File: src/rtl/pixel_scanner_if.sv
// Bus between the raster scanner, the per-pixel color sources and the palette/DAC stage.
// The master is the scanner; the slave side drives the strobe and source colors.
interface pixel_scanner_if #(
  parameter int WIDTH       = 640,
  parameter int HEIGHT      = 480,
  parameter int COLOR_WIDTH = 4
);
  localparam int XW = $clog2(WIDTH);
  localparam int YW = $clog2(HEIGHT);

  // Strobe semantics: every clock with pixel_en high is exactly one pixel
  // transfer; there is no backpressure, and sources must return the color for
  // request_x/request_y one clock after the request registers change.
  logic                   pixel_en;
  logic [XW-1:0]          request_x;
  logic [YW-1:0]          request_y;
  logic [COLOR_WIDTH-1:0] cursor_color;
  logic [COLOR_WIDTH-1:0] canvas_color;
  logic [COLOR_WIDTH-1:0] vga_color;
  logic                   hsync_n;
  logic                   vsync_n;
  logic                   blank_n;
  logic                   frame_start;

  modport master (
    input  pixel_en, cursor_color, canvas_color,
    output request_x, request_y, vga_color, hsync_n, vsync_n, blank_n, frame_start
  );

  modport slave (
    output pixel_en, cursor_color, canvas_color,
    input  request_x, request_y, vga_color, hsync_n, vsync_n, blank_n, frame_start
  );
endinterface

File: src/rtl/pixel_scanner.sv
// Walks the VGA raster, requests per-pixel colors from the layer sources and
// composites cursor over canvas with sync/blank aligned to the returned color.
module pixel_scanner #(
  parameter int WIDTH    = 640,
  parameter int HEIGHT   = 480,
  parameter int H_FRONT  = 16,
  parameter int H_SYNC   = 96,
  parameter int H_BACK   = 48,
  parameter int V_FRONT  = 10,
  parameter int V_SYNC   = 2,
  parameter int V_BACK   = 33,
  parameter int COLOR_WIDTH = 4,
  parameter logic [COLOR_WIDTH-1:0] COLOR_NONE = '0
) (
  input  logic              clk,
  input  logic              reset_n,
  pixel_scanner_if.master   bus
);
  localparam int H_TOTAL = WIDTH + H_FRONT + H_SYNC + H_BACK;
  localparam int V_TOTAL = HEIGHT + V_FRONT + V_SYNC + V_BACK;
  localparam int HW = $clog2(H_TOTAL);
  localparam int VW = $clog2(V_TOTAL);
  localparam int XW = $clog2(WIDTH);
  localparam int YW = $clog2(HEIGHT);

  typedef struct packed {
    logic valid;
    logic active;
    logic hs;
    logic vs;
    logic fs;
  } pipe_t;

  logic [HW-1:0]          h_cnt_q, h_cnt_d;
  logic [VW-1:0]          v_cnt_q, v_cnt_d;
  logic [XW-1:0]          req_x_q, req_x_d;
  logic [YW-1:0]          req_y_q, req_y_d;
  pipe_t                  s0_q, s0_d;
  pipe_t                  s1_q;
  logic [COLOR_WIDTH-1:0] color_q, color_d;
  logic                   hsync_n_q, hsync_n_d;
  logic                   vsync_n_q, vsync_n_d;
  logic                   blank_n_q, blank_n_d;
  logic                   fs_q, fs_d;

  logic active, hs, vs, fs, h_last, v_last;

  // Comparisons are done at 32 bits so sync windows touching H_TOTAL/V_TOTAL cannot wrap.
  always_comb begin
    active = (32'(h_cnt_q) < WIDTH) && (32'(v_cnt_q) < HEIGHT);
    hs     = (32'(h_cnt_q) >= WIDTH + H_FRONT) && (32'(h_cnt_q) < WIDTH + H_FRONT + H_SYNC);
    vs     = (32'(v_cnt_q) >= HEIGHT + V_FRONT) && (32'(v_cnt_q) < HEIGHT + V_FRONT + V_SYNC);
    fs     = (h_cnt_q == '0) && (v_cnt_q == '0);
    h_last = (32'(h_cnt_q) == H_TOTAL - 1);
    v_last = (32'(v_cnt_q) == V_TOTAL - 1);
  end

  always_comb begin
    h_cnt_d    = h_cnt_q;
    v_cnt_d    = v_cnt_q;
    req_x_d    = req_x_q;
    req_y_d    = req_y_q;
    s0_d       = s0_q;
    s0_d.valid = bus.pixel_en;
    if (bus.pixel_en) begin
      s0_d    = '{valid: 1'b1, active: active, hs: hs, vs: vs, fs: fs};
      req_x_d = active ? h_cnt_q[XW-1:0] : '0;
      req_y_d = active ? v_cnt_q[YW-1:0] : '0;
      if (h_last) begin
        h_cnt_d = '0;
        v_cnt_d = v_last ? '0 : v_cnt_q + VW'(1);
      end else begin
        h_cnt_d = h_cnt_q + HW'(1);
      end
    end
  end

  // Output stage loads only when a strobed pixel reaches it; everything but frame_start holds otherwise.
  always_comb begin
    color_d   = color_q;
    hsync_n_d = hsync_n_q;
    vsync_n_d = vsync_n_q;
    blank_n_d = blank_n_q;
    fs_d      = 1'b0;
    if (s1_q.valid) begin
      if (!s1_q.active)                     color_d = COLOR_NONE;
      else if (bus.cursor_color != COLOR_NONE) color_d = bus.cursor_color;
      else                                  color_d = bus.canvas_color;
      hsync_n_d = ~s1_q.hs;
      vsync_n_d = ~s1_q.vs;
      blank_n_d = s1_q.active;
      fs_d      = s1_q.fs;
    end
  end

  always_ff @(posedge clk or negedge reset_n) begin
    if (!reset_n) begin
      h_cnt_q   <= '0;
      v_cnt_q   <= '0;
      req_x_q   <= '0;
      req_y_q   <= '0;
      s0_q      <= '0;
      s1_q      <= '0;
      color_q   <= COLOR_NONE;
      hsync_n_q <= 1'b1;
      vsync_n_q <= 1'b1;
      blank_n_q <= 1'b0;
      fs_q      <= 1'b0;
    end else begin
      h_cnt_q   <= h_cnt_d;
      v_cnt_q   <= v_cnt_d;
      req_x_q   <= req_x_d;
      req_y_q   <= req_y_d;
      s0_q      <= s0_d;
      s1_q      <= s0_q;
      color_q   <= color_d;
      hsync_n_q <= hsync_n_d;
      vsync_n_q <= vsync_n_d;
      blank_n_q <= blank_n_d;
      fs_q      <= fs_d;
    end
  end

  assign bus.request_x   = req_x_q;
  assign bus.request_y   = req_y_q;
  assign bus.vga_color   = color_q;
  assign bus.hsync_n     = hsync_n_q;
  assign bus.vsync_n     = vsync_n_q;
  assign bus.blank_n     = blank_n_q;
  assign bus.frame_start = fs_q;
endmodule

File: src/flat_wrapper.sv
// flat-port wrapper written by rule: the top's interface ports become plain ports
module pixel_scanner_flat 
#(
  parameter int WIDTH    = 640,
  parameter int HEIGHT   = 480,
  parameter int H_FRONT  = 16,
  parameter int H_SYNC   = 96,
  parameter int H_BACK   = 48,
  parameter int V_FRONT  = 10,
  parameter int V_SYNC   = 2,
  parameter int V_BACK   = 33,
  parameter int COLOR_WIDTH = 4,
  parameter logic [COLOR_WIDTH-1:0] COLOR_NONE = '0
)
  (clk, reset_n, bus_pixel_en, bus_cursor_color, bus_canvas_color, bus_request_x, bus_request_y, bus_vga_color, bus_hsync_n, bus_vsync_n, bus_blank_n, bus_frame_start);
  pixel_scanner_if #(.WIDTH(WIDTH), .HEIGHT(HEIGHT), .COLOR_WIDTH(COLOR_WIDTH)) bus_i ();
  input  logic clk;
  input  logic reset_n;
  input wire logic [$bits(bus_i.pixel_en)-1:0] bus_pixel_en;
  input wire logic [$bits(bus_i.cursor_color)-1:0] bus_cursor_color;
  input wire logic [$bits(bus_i.canvas_color)-1:0] bus_canvas_color;
  output wire logic [$bits(bus_i.request_x)-1:0] bus_request_x;
  output wire logic [$bits(bus_i.request_y)-1:0] bus_request_y;
  output wire logic [$bits(bus_i.vga_color)-1:0] bus_vga_color;
  output wire logic [$bits(bus_i.hsync_n)-1:0] bus_hsync_n;
  output wire logic [$bits(bus_i.vsync_n)-1:0] bus_vsync_n;
  output wire logic [$bits(bus_i.blank_n)-1:0] bus_blank_n;
  output wire logic [$bits(bus_i.frame_start)-1:0] bus_frame_start;
  assign bus_i.pixel_en = bus_pixel_en;
  assign bus_i.cursor_color = bus_cursor_color;
  assign bus_i.canvas_color = bus_canvas_color;
  assign bus_request_x = bus_i.request_x;
  assign bus_request_y = bus_i.request_y;
  assign bus_vga_color = bus_i.vga_color;
  assign bus_hsync_n = bus_i.hsync_n;
  assign bus_vsync_n = bus_i.vsync_n;
  assign bus_blank_n = bus_i.blank_n;
  assign bus_frame_start = bus_i.frame_start;
  pixel_scanner #(.WIDTH(WIDTH), .HEIGHT(HEIGHT), .H_FRONT(H_FRONT), .H_SYNC(H_SYNC), .H_BACK(H_BACK), .V_FRONT(V_FRONT), .V_SYNC(V_SYNC), .V_BACK(V_BACK), .COLOR_WIDTH(COLOR_WIDTH), .COLOR_NONE(COLOR_NONE)) u_core (.clk(clk), .reset_n(reset_n), .bus(bus_i));
endmodule
File: config.mk
export PLATFORM = ihp-sg13g2
export DESIGN_NAME = pixel_scanner_flat
export DESIGN_NICKNAME = d
export VERILOG_FILES = /design/src/rtl/pixel_scanner_if.sv /design/src/rtl/pixel_scanner.sv /design/src/flat_wrapper.sv
export SDC_FILE = /design/constraint.sdc
export NUM_CORES = 1
export LEC_CHECK = 0
export BUFFER_PORTS_ARGS = -buffer_cell sg13g2_buf_2
export CORE_MARGIN = 20
export CORE_UTILIZATION = 56
export DETAILED_ROUTE_END_ITERATION = 10
export GPL_TIMING_DRIVEN = 1
export PLACE_DENSITY_LB_ADDON = 0.2
export SLEW_MARGIN = 20
export SYNTH_ARGS = -nofsm -noshare
export SYNTH_HDL_FRONTEND = slang
export SYNTH_SLANG_ARGS = --single-unit
File: constraint.sdc
create_clock -name clk -period 1.5 [get_ports clk]
set_input_delay 0.225 -clock clk [delete_from_list [all_inputs] [get_ports clk]]
set_output_delay 0.225 -clock clk [all_outputs]
set_load 0.05 [all_outputs]
==> Word level (Yosys, flattened, before mapping) <==
Index checks and enable logic that the tools add are counted.
{ "op_classes": {"bitwise": 2, "add_sub_neg": 2, "reduce_logical": 8, "order_cmp": 6, "mux": 8, "eq_ne": 2} }
{ "op_table": {"columns": ["op", "n"], "rows": [
  ["2-to-1 mux 10 bit", 3],
  ["adder 10 x 1 -> 10 bit, second input constant", 2],
  ["== test 10 bit, second input constant", 2],
  ["logical NOT 10 bit", 2],
  ["less-than comparator 10 bit, second input constant", 2],
  ["less-than comparator 10 x 9 -> 1 bit, second input constant", 2],
  ["greater-or-equal comparator 10 bit, second input constant", 1],
  ["greater-or-equal comparator 10 x 9 -> 1 bit, second input constant", 1],
  ["2-to-1 mux 9 bit", 1],
  ["2-to-1 mux 4 bit", 2],
  ["2-to-1 mux 5 bit", 1],
  ["logical AND 1 bit", 4],
  ["nonzero test 4 bit", 1],
  ["inverter 1 bit", 2],
  ["AND reduction 2 bit", 1],
  ["2-to-1 mux 1 bit", 1]
]} }
{ "word_totals": {"reg_bits": 57, "input_bits": 11, "output_inout_bits": 27, "wordCells": 47} }

==> Logic depth before layout (Yosys ltp) <==
Gate-level depths: netlist (run 1).
{ "depth": {"depth_word": 3, "depth_mapped": 6, "ltp_nobuf": 4} }

==> Worst setup path before layout (run 1) <==
OpenSTA, ideal clock, no wires.
{ "synth_timing": {"path_kind": "input-to-reg", "from": "input bus_pixel_en", "to": "register u_core.v_cnt_q[8]", "n_path_buf": 2, "arrival_ps": 1094, "stages": 6, "setup_time_ps": 123, "slack_ps": 283, "cell_sequence": "buf_8 nand4_1 buf_4 nor4_2 nand4_1 xnor2_1"} }
{ "synth_via": {"elab_chain_len": 1} }
{ "synth_rtl": {"columns": ["item", "line", "source"], "rows": [
  ["from (decl)", "flat_wrapper.sv:19", "input wire logic [$bits(bus_i.pixel_en)-1:0] bus_pixel_en;"],
  ["AND reduction 2 bit (no line)", null, null],
  ["to (signal assigned)", "pixel_scanner.sv:111", "v_cnt_q <= v_cnt_d;"],
  ["to (decl)", "pixel_scanner.sv:35", "logic [VW-1:0] v_cnt_q, v_cnt_d;"]
]} }
No other way between the ends.
A chain may end at the register's enable or synchronous reset.

==> Final worst setup path (run 1) <==
{ "layout_timing": {"from": "register u_core.h_cnt_q[0]", "to": "register u_core.v_cnt_q[1]"} }
{ "layout_via": {"elab_chain_len": 2} }
{ "layout_rtl": {"columns": ["item", "line", "source"], "rows": [
  ["from (decl)", "pixel_scanner.sv:34", "logic [HW-1:0] h_cnt_q, h_cnt_d;"],
  ["from (signal assigned)", "pixel_scanner.sv:110", "h_cnt_q <= h_cnt_d;"],
  ["== test 10 bit", "pixel_scanner.sv:54", "h_last = (32'(h_cnt_q) == H_TOTAL - 1);"],
  ["AND reduction 2 bit (no line)", null, null]
]} }
No other way between the ends.

==> impl_metrics.json, run 1 <==
{
  "status": "finished with violations",
  "failed_checks": "fanout limit",
  "worstPathRequired_ns": 1.71,
  "viasPerCell": 5.920,
  "max_clock_freq_mhz": 807.9,
  "arrival_ns": 1.44,
  "hpwlAfterDp_mm": 5.135,
  "critical-path-slowest-cell": "nor4_1",
  "cp-end-kind": "register",
  "rows": 22,
  "finalSetupTns_ns": 0,
  "ant_nets": 0,
  "clock_path_buffers": 2,
  "crit_path_max_incr_delay_ns": 0.29,
  "setup_viol": 0,
  "die-width_um": 128.6,
  "final_layout_size_suffix_gt1_frac": 0.1960,
  "drv_cap": 0,
  "cts_tree": "built",
  "fin_ws_ns": 0.2622,
  "portBuffers": 37,
  "grt_max_degree": 17,
  "post-place-ws_ns": 0.2017,
  "drc_errors": 0,
  "dieHeight_um": 128.6,
  "grt_util_all_layers": 0.06144,
  "dr.pass1.iters": 4,
  "drv_fanout": 1,
  "numCtsBuffers": 17,
  "antenna_cells": 0,
  "grt_pass1_wl_mm": 11.12,
  "report.final.hold_viol_count": 0,
  "grt_pass1_vias": 1870,
  "powerDensity_mw_per_mm2": 782.3,
  "gp_congestion": 0.4839,
  "htree_levels": 4,
  "clockRootBuffer": "buf_4",
  "hold_class": "input pin to register",
  "final_nets": 307,
  "ios": 38,
  "cts_hold_buf": 0,
  "synth-main-ff-cell": "dfrbpq_1",
  "grt_overflow": 0,
  "max-vdd-ir-drop_uv": 5984,
  "post-cts-setup-buffers": 0,
  "ys_ff_latch": 57,
  "synthToLayoutAreaGrowth_pct": 18.87,
  "p_leak_nw": 164.6,
  "netlist_area_mm2": 0.004394,
  "vias": 1782,
  "path_cells": "nand4_1 > buf_1 > nor4_1 > nand2_1 > xnor2_1",
  "period_share": 0.8252,
  "rsz0062_at_grt": "false",
  "die_area_mm2": 0.01653,
  "clk_transition_reported_paths_ns": 0.03,
  "postSynthCellCount": 227,
  "syn_avg_cell_area_um2": 19.36,
  "start_kind": "register",
  "cp_max_fo": 7,
  "yosysSeqAreaShare": 0.6355,
  "path_class": "register to register",
  "drtIter0Drc": 75,
  "clkLatencyLatePin_ns": 0.33,
  "fin_crit_ns": 1.238,
  "start_util": 0.5983,
  "tightest_slew_ns": 0.3167,
  "tap_cells": 0,
  "ys_types": 26,
  "ctsResizeCount": 0,
  "antenna_found_initial": 0,
  "finalMaxSlewViolations": 0,
  "avgRoutedWirePerCell_um": 23.01,
  "fin_skew_ns": 0.006757,
  "core_region_area_mm2": 0.007345,
  "wirelength_mm": 6.925,
  "yosys_warnings": 1,
  "slew_headroom": 0.8737,
  "cts_sinks": 57,
  "synth_nets": 238
}
==> per-layer routing <==
layer	track usage	wire, µm	vias up
Metal1	-	-	973
Metal2	0.1542	3872	798
Metal3	0.09815	3001	11
Metal4	0	51	0
Metal5	0	0	-
==> flip-flops by register name (all words and copies together), names as in the netlist <==
| signal | count |
|---|---|
| u_core.bus.request_x | 10 |
| u_core.bus.vsync_n | 1 |
| u_core.bus.vga_color | 4 |
| u_core.s1_q | 5 |
| u_core.bus.request_y | 9 |
| u_core.h_cnt_q | 10 |
| u_core.v_cnt_q | 10 |
| u_core.bus.frame_start | 1 |
| u_core.bus.blank_n | 1 |
| u_core.s0_q | 5 |
| u_core.bus.hsync_n | 1 |
==> cell type report <==
cell class / count / area, µm²
clock buffer: 17 / 391.9
clock inverter: 7 / 38.10
fill: 341 / 2121
inverter: 28 / 152.4
multi-input combinational: 131 / 1332
sequential: 57 / 2792
timing repair buffer: 61 / 517.1
==> per-stage QoR <==
stage                     area (µm²)  power [mW]  instances  utilization  hold WS (ns)
after CTS                       5224       4.116        301       0.7112       0.02509
after detailed placement        4794       2.869        277       0.6527        0.1848
after global routing            5224       4.237        301       0.7112       0.01977
final                           5224       4.086        301       0.7112       0.03162
after floorplan                 4394       2.716        227            -        0.1836
after global placement          4794       2.859        277       0.6527        0.1851
==> placed cells by master, fill, tap and decap left out, types with 8 or more instances in the layout <==
cell	netlist	routed
buf_8	1	16
o21ai_1	17	17
a22oi_1	19	19
nand4_1	8	8
dfrbpq_1	57	57
a21oi_1	9	9
buf_1	7	20
inv_1	28	35
nor2_1	9	9
xnor2_1	12	12
nor4_1	9	9
nand2_1	17	17
buf_2	0	41
==> synth_stat cells (all sizes together) (2+ instances only) <==
| cell | instances | area (µm²) |
|---|---|---|
| o21ai | 17 | 154.2 |
| and4 | 2 | 29.03 |
| a21oi | 9 | 81.65 |
| nor2 | 9 | 65.32 |
| nand4 | 8 | 87.09 |
| and2 | 4 | 36.29 |
| nand3 | 6 | 54.43 |
| xor2 | 2 | 29.03 |
| buf | 11 | 117.9 |
| nand2b | 4 | 36.29 |
| xnor2 | 12 | 174.2 |
| a22oi | 19 | 206.1 |
| and3 | 2 | 25.40 |
| a21o | 3 | 38.10 |
| dfrbpq | 57 | 2792 |
| nor4 | 10 | 119.8 |
| nor3 | 3 | 27.22 |
| nand2 | 17 | 123.4 |
| inv | 28 | 152.4 |
==> cells by family (layout without fill, tap and decap cells) <==
| kind of cell | Yosys count | count (layout) | share of synthesized area |
|---|---|---|---|
| AOI/OAI and AO/OA | 48 | 48 | 0.1093 |
| buffers and inverters | 39 | 113 | 0.06153 |
| and+or+nand+nor | 69 | 69 | 0.1474 |
| DFF | 57 | 57 | 0.6355 |
| xor gates and xnor gates | 14 | 14 | 0.04625 |
==> worst max-delay path: cells and delay by family (launching register included) <==
kind	cells	cell delay [ns]
simple gates	3	0.61
buf+inv	1	0.16
flops	1	0.25
xor+xnor	1	0.10
==> power breakdown <==
| group | internal (mW) | switching (mW) |
|---|---|---|
| clock network | 0.815 | 0.426 |
| registers | 2.28 | 0.111 |
| logic | 0.153 | 0.302 |
==> worst paths after layout <==
path / start / end / slack [ns] / depth (start not counted)
worst max-delay path: u_core.h_cnt_q[0]$_DFFE_PN0P_ / u_core.v_cnt_q[1]$_DFFE_PN0P_ / 0.26 / 5
worst min-delay path: bus_pixel_en / u_core.s0_q[4]$_DFF_PN0_ / 0.03 / 1
worst max register to register: u_core.h_cnt_q[0]$_DFFE_PN0P_ / u_core.v_cnt_q[1]$_DFFE_PN0P_ / 0.26 / 5
worst min register to register: u_core.s0_q[4]$_DFF_PN0_ / u_core.s1_q[4]$_DFF_PN0_ / 0.19 / 0
max in group asynchronous: reset_n / u_core.bus.hsync_n$_DFFE_PN1P_ / 0.93 / 3
min in group asynchronous: reset_n / u_core.h_cnt_q[5]$_DFFE_PN0P_ / 0.13 / 1
Power figures use the tool's default switching activity.
==> run 2: changes to the inputs <==
- ABC_AREA: not set -> 1
- clock period: 1.5 -> 1.3 ns (I/O delays scaled with it)
==> impl_metrics.json, run 2 <==
{
  "clockRootBuffer": "buf_4",
  "grt_pass1_wl_mm": 12.62,
  "slew_headroom": 0.9152,
  "yosys.area_share.simple": 0.1911,
  "final_nets": 353,
  "htree_levels": 4,
  "grt_pass1_vias": 2052,
  "worstPathRequired_ns": 1.50,
  "synth-main-ff-cell": "dfrbpq_1",
  "setup_viol": 0,
  "drv_cap": 0,
  "wirelength_mm": 7.676,
  "yosysMostFrequentCell": "dfrbpq_1",
  "synth_area_leader_cell": "dfrbpq_1",
  "clock_path_buffers": 2,
  "failed_checks": "fanout limit",
  "dr.pass1.iters": 4,
  "cp-end-kind": "register",
  "grt_util_all_layers": 0.06633,
  "cts_tree": "built",
  "dieHeight_um": 130.9,
  "tap_cells": 0,
  "final_cell_mix": "inv_1 (57), dfrbpq_1 (57), nand2_1 (50), o21ai_1 (40), buf_2 (37)",
  "synth_xor_area_frac": 0.03452,
  "p_total_mw": 4.919,
  "synth_nets": 284,
  "synthToLayoutAreaGrowth_pct": 18.09,
  "cts_hold_buf": 0,
  "cp_max_fo": 5,
  "antenna_cells": 0,
  "report.final.hold_viol_count": 0,
  "finalNonFillerCells": 347,
  "die_area_mm2": 0.01713,
  "place_area_mm2": 0.005031,
  "synth-compound-area-share": 0.08827,
  "synth_top_area_share": 0.6038,
  "period_share": 0.8653,
  "placed_cells": 323,
  "rsz0062_at_grt": "false",
  "max_clock_freq_mhz": 889.0,
  "tightest_slew_ns": 0.2127,
  "drv_fanout": 1,
  "crit_path_start": "u_core.h_cnt_q[4]$_DFFE_PN0P_",
  "grt_use_metal4": 0,
  "grtUsagemetal3": 0.09941,
  "grt_overflow": 0,
  "ios": 38,
  "busiest_layer": "Metal2",
  "ant_nets": 0,
  "finalMaxSlewViolations": 0,
  "status": "finished with violations",
  "ys_types": 24,
  "gp_congestion": 0.5160,
  "vias": 1993,
  "synth_common_cells": "dfrbpq_1 (57), inv_1 (50), nand2_1 (50)",
  "avgRoutedWirePerCell_um": 22.12,
  "start_kind": "register",
  "ys_ff_latch": 57,
  "hold_ws_ns": 0.1031,
  "fin_skew_ns": 0.006106,
  "die-width_um": 130.9,
  "yosysSeqAreaShare": 0.6038,
  "netlist_area_mm2": 0.004625,
  "fin_area_mm2": 0.005461,
  "finalSetupTns_ns": 0,
  "r2r-start": "u_core.h_cnt_q[4]$_DFFE_PN0P_",
  "drc_errors": 0,
  "synth_comb_area_leader": "simple AND/OR/NAND/NOR gates",
  "antenna_found_initial": 0,
  "yosys_warnings": 1,
  "drtIter0Drc": 75,
  "p_leak_nw": 182.6,
  "powerDensity_mw_per_mm2": 900.6,
  "viasPerCell": 5.744,
  "arrival_ns": 1.33,
  "path_class": "register to register",
  "start_util": 0.5895,
  "metal2_usage": 0.1758,
  "max-vdd-ir-drop_uv": 8880,
  "rows": 23,
  "core_region_area_mm2": 0.007845,
  "clkLatencyLatePin_ns": 0.33,
  "muxShareOfSynthArea": 0,
  "clk_transition_reported_paths_ns": 0.03,
  "syn_avg_cell_area_um2": 16.94,
  "hold_class": "input pin to async pin",
  "post-cts-setup-buffers": 0,
  "synth.area.top_cells": "dfrbpq_1 (60%), nand2_1 (7.8%), o21ai_1 (7.8%), inv_1 (5.9%), xnor2_1 (3.1%)",
  "postSynthCellCount": 273,
  "fin_crit_ns": 1.125,
  "portBuffers": 37,
  "grt_max_degree": 17,
  "numCtsBuffers": 17,
  "hpwlAfterDp_mm": 5.950,
  "final_layout_size_suffix_gt1_frac": 0.1931,
  "cts_sinks": 57,
  "ctsResizeCount": 0
}
-- run 2: changes by cell type after synthesis, moves of 3 or more --
| cell | change |
|---|---|
| a21o_1 | -3 |
| a21oi_1 | -4 |
| a22oi_1 | -19 |
| and2_1 | -4 |
| buf_4 | -3 |
| inv_1 | +22 |
| nand2_1 | +33 |
| nand2_2 | +3 |
| nand2b_1 | -4 |
| nand3_1 | +6 |
| nor2_2 | +3 |
| nor3_1 | +5 |
| nor4_1 | -7 |
| o21ai_1 | +23 |
-- run 2: path summary, 6_finish.rpt --
kind	end	slack, ns	depth (start not counted)
setup / recovery	u_core.v_cnt_q[8]$_DFFE_PN0P_	0.18	5
hold / removal	u_core.v_cnt_q[0]$_DFFE_PN0P_	0.10	1
setup reg to reg	u_core.v_cnt_q[8]$_DFFE_PN0P_	0.18	5
hold reg to reg	u_core.s1_q[4]$_DFF_PN0_	0.19	0
max in group asynchronous	u_core.bus.vga_color[2]$_DFFE_PN0P_	0.82	3
min in group clk	u_core.bus.vga_color[1]$_DFFE_PN0P_	0.12	5
-- run 2: layout make-up --
type,instances,area (µm²)
clock inverter,7,38.10
fill,359,2384
multi-input combinational,158,1452
sequential,57,2792
timing repair buffer,57,497.1
inverter,51,290.3
clock buffer,17,391.9
-- run 2: kinds of logic (layout without fill, tap and decap cells) --
kind of cell    count (synthesis)  in the layout
simple gates                  102            102
compound gates                 45             45
buf+inv                        58            132
flops                          57             57
xor+xnor                       11             11
-- run 2: critical path: stages (launching register included) --
cell,delay (ns)
dfrbpq_1,0.21
inv_1,0.11
nor4_1,0.20
nand3_1,0.22
buf_1,0.16
o21ai_1,0.10
-- run 2: through the flow --
| step | setup slack (ns) | utilization |
|---|---|---|
| 6_report | 0.1751 | 0.6961 |
| 5_1_grt | 0.08686 | 0.6961 |
| 4_1_cts | 0.1685 | 0.6961 |
| 3_5_place_dp | 0.1940 | 0.6413 |
| 3_3_place_gp | 0.1903 | 0.6413 |
| 2_1_floorplan | 0.3913 | - |
-- run 2: per-layer routing --
metal | share of wire | wire (µm) | vias up
Metal1 | - | - | 1058
Metal2 | 0.56 | 4317 | 908
Metal3 | 0.42 | 3250 | 25
Metal4 | 0.013 | 103 | 2
Metal5 | 0.00052 | 4 | -
-- run 2: power breakdown --
group / total [mW] / switching [mW] / internal, mW
logic: 0.676 / 0.473 / 0.202
clock network: 1.45 / 0.505 / 0.941
registers: 2.80 / 0.114 / 2.68
total: 4.92 / 1.09 / 3.83
==> run 3: changes to the inputs <==
- CELL_PAD_IN_SITES_DETAIL_PLACEMENT: not set -> 1
- CELL_PAD_IN_SITES_GLOBAL_PLACEMENT: not set -> 2
- CORE_UTILIZATION: 56 -> 38
- REMOVE_ABC_BUFFERS: not set -> 1
==> impl_metrics.json, run 3 (synthesis gave the netlist of run 2 again) <==
{
  "status": "finished with violations",
  "failed_checks": "fanout limit",
  "period_share": 0.8649,
  "tap_cells": 0,
  "die-width_um": 150.3,
  "dr.pass1.iters": 4,
  "hold_class": "input pin to async pin",
  "numCtsBuffers": 17,
  "slew_headroom": 0.9080,
  "r2r_end": "u_core.v_cnt_q[9]$_DFFE_PN0P_",
  "max_clock_freq_mhz": 889.4,
  "avgRoutedWirePerCell_um": 25.18,
  "cts_tree": "built",
  "post-cts-setup-buffers": 0,
  "hold_ws_ns": 0.1283,
  "wirelength_mm": 8.636,
  "rows": 28,
  "ios": 38,
  "portBuffers": 37,
  "start_kind": "register",
  "cp-end-kind": "register",
  "fin_skew_ns": 0.004553,
  "clockRootBuffer": "buf_4",
  "gp_congestion": 0.4617,
  "grt_pass1_wl_mm": 13.90,
  "drc_errors": 0,
  "final_cell_mix": "inv_1 (57), dfrbpq_1 (57), nand2_1 (50), o21ai_1 (40), buf_2 (40)",
  "drtIter0Drc": 67,
  "setup_viol": 0,
  "r2r-start": "u_core.h_cnt_q[9]$_DFFE_PN0P_",
  "viasPerCell": 5.638,
  "start_util": 0.3975,
  "fin_crit_ns": 1.124,
  "grt_util_all_layers": 0.05712,
  "tightest_slew_ns": 0.2306,
  "ant_nets": 0,
  "path_cells": "nand2_1 > nor4_2 > nand3_1 > buf_1 > inv_1 > nand3_1 > nand2_1",
  "finalMaxSlewViolations": 0,
  "rsz0062_at_grt": "false",
  "grt_pass1_vias": 2138,
  "final_layout_size_suffix_gt1_frac": 0.2070,
  "arrival_ns": 1.33,
  "drv_fanout": 1,
  "ctsResizeCount": 0,
  "htree_levels": 4,
  "drv_cap": 0,
  "crit_path_max_incr_delay_ns": 0.24,
  "worstPathRequired_ns": 1.51,
  "finalSetupTns_ns": 0,
  "grt_max_degree": 17,
  "cts_hold_buf": 0,
  "final_nets": 349,
  "antenna_found_initial": 0,
  "vias": 1934,
  "cp_max_fo": 8,
  "grt_overflow": 0,
  "report.final.hold_viol_count": 0,
  "synthToLayoutAreaGrowth_pct": 17.81,
  "hpwlAfterDp_mm": 6.822,
  "dieHeight_um": 150.3,
  "path_class": "register to register",
  "cts_sinks": 57,
  "clkLatencyLatePin_ns": 0.33,
  "r2r_cells": 7,
  "max-vdd-ir-drop_uv": 6678,
  "regToRegSetupSlack_ns": 0.18,
  "p_leak_nw": 383.5,
  "die_area_mm2": 0.02260,
  "antenna_cells": 0,
  "critical-path-slowest-cell": "dfrbpq_1",
  "core_region_area_mm2": 0.01163,
  "powerDensity_mw_per_mm2": 908.1,
  "clock_path_buffers": 2,
  "clk_transition_reported_paths_ns": 0.03
}
[run 3: cell type report]
| class | count | area [µm²] |
|---|---|---|
| multi-input combinational | 158 | 1462 |
| clock buffer | 17 | 391.9 |
| sequential | 57 | 2792 |
| fill | 797 | 6185 |
| timing repair buffer | 53 | 473.6 |
| clock inverter | 7 | 38.10 |
| inverter | 51 | 290.3 |
[run 3: how the worst max path moves through the flow]
stage                                             start                             to  slack (ns)  cells past startpoint
after floorplan           u_core.h_cnt_q[9]$_DFFE_PN0P_  u_core.v_cnt_q[9]$_DFFE_PN0P_        0.34                      6
after global placement    u_core.h_cnt_q[4]$_DFFE_PN0P_  u_core.v_cnt_q[9]$_DFFE_PN0P_        0.16                      7
after detailed placement  u_core.h_cnt_q[4]$_DFFE_PN0P_  u_core.v_cnt_q[9]$_DFFE_PN0P_        0.13                      7
after CTS                 u_core.h_cnt_q[4]$_DFFE_PN0P_  u_core.v_cnt_q[9]$_DFFE_PN0P_        0.12                      7
after global routing      u_core.h_cnt_q[4]$_DFFE_PN0P_  u_core.v_cnt_q[9]$_DFFE_PN0P_        0.05                      7
final                     u_core.h_cnt_q[9]$_DFFE_PN0P_  u_core.v_cnt_q[9]$_DFFE_PN0P_        0.18                      7
[run 3: layer usage]
| layer | global-route usage | wire (µm) |
|---|---|---|
| Metal3 | 0.08736 | 3668 |
| Metal2 | 0.1483 | 4915 |
| Metal5 | 0 | 13 |
| Metal4 | 0 | 37 |
[run 3: through the flow]
| step | worst slack (ns) | std cells | instance area (µm²) | util | power [mW] |
|---|---|---|---|---|---|
| after floorplan | 0.3380 | 266 | 4534 | - | 3.250 |
| final | 0.1757 | 343 | 5449 | 0.4683 | 4.948 |
| after CTS | 0.1165 | 343 | 5438 | 0.4674 | 4.996 |
| after global placement | 0.1643 | 319 | 5008 | 0.4304 | 3.497 |
| after global routing | 0.05104 | 343 | 5449 | 0.4683 | 5.151 |
| after detailed placement | 0.1306 | 319 | 5008 | 0.4304 | 3.508 |
[run 3: worst max-delay path, delay by kind of cell (launching register included)]
family	cells	cell delay (ns)
buffers and inverters	2	0.24
DFF	1	0.24
and+or+nand+nor	5	0.52
[run 3: power by group]
group | internal [mW] | switching, mW
registers | 2.68 | 0.108
clock network | 0.941 | 0.529
logic | 0.203 | 0.484
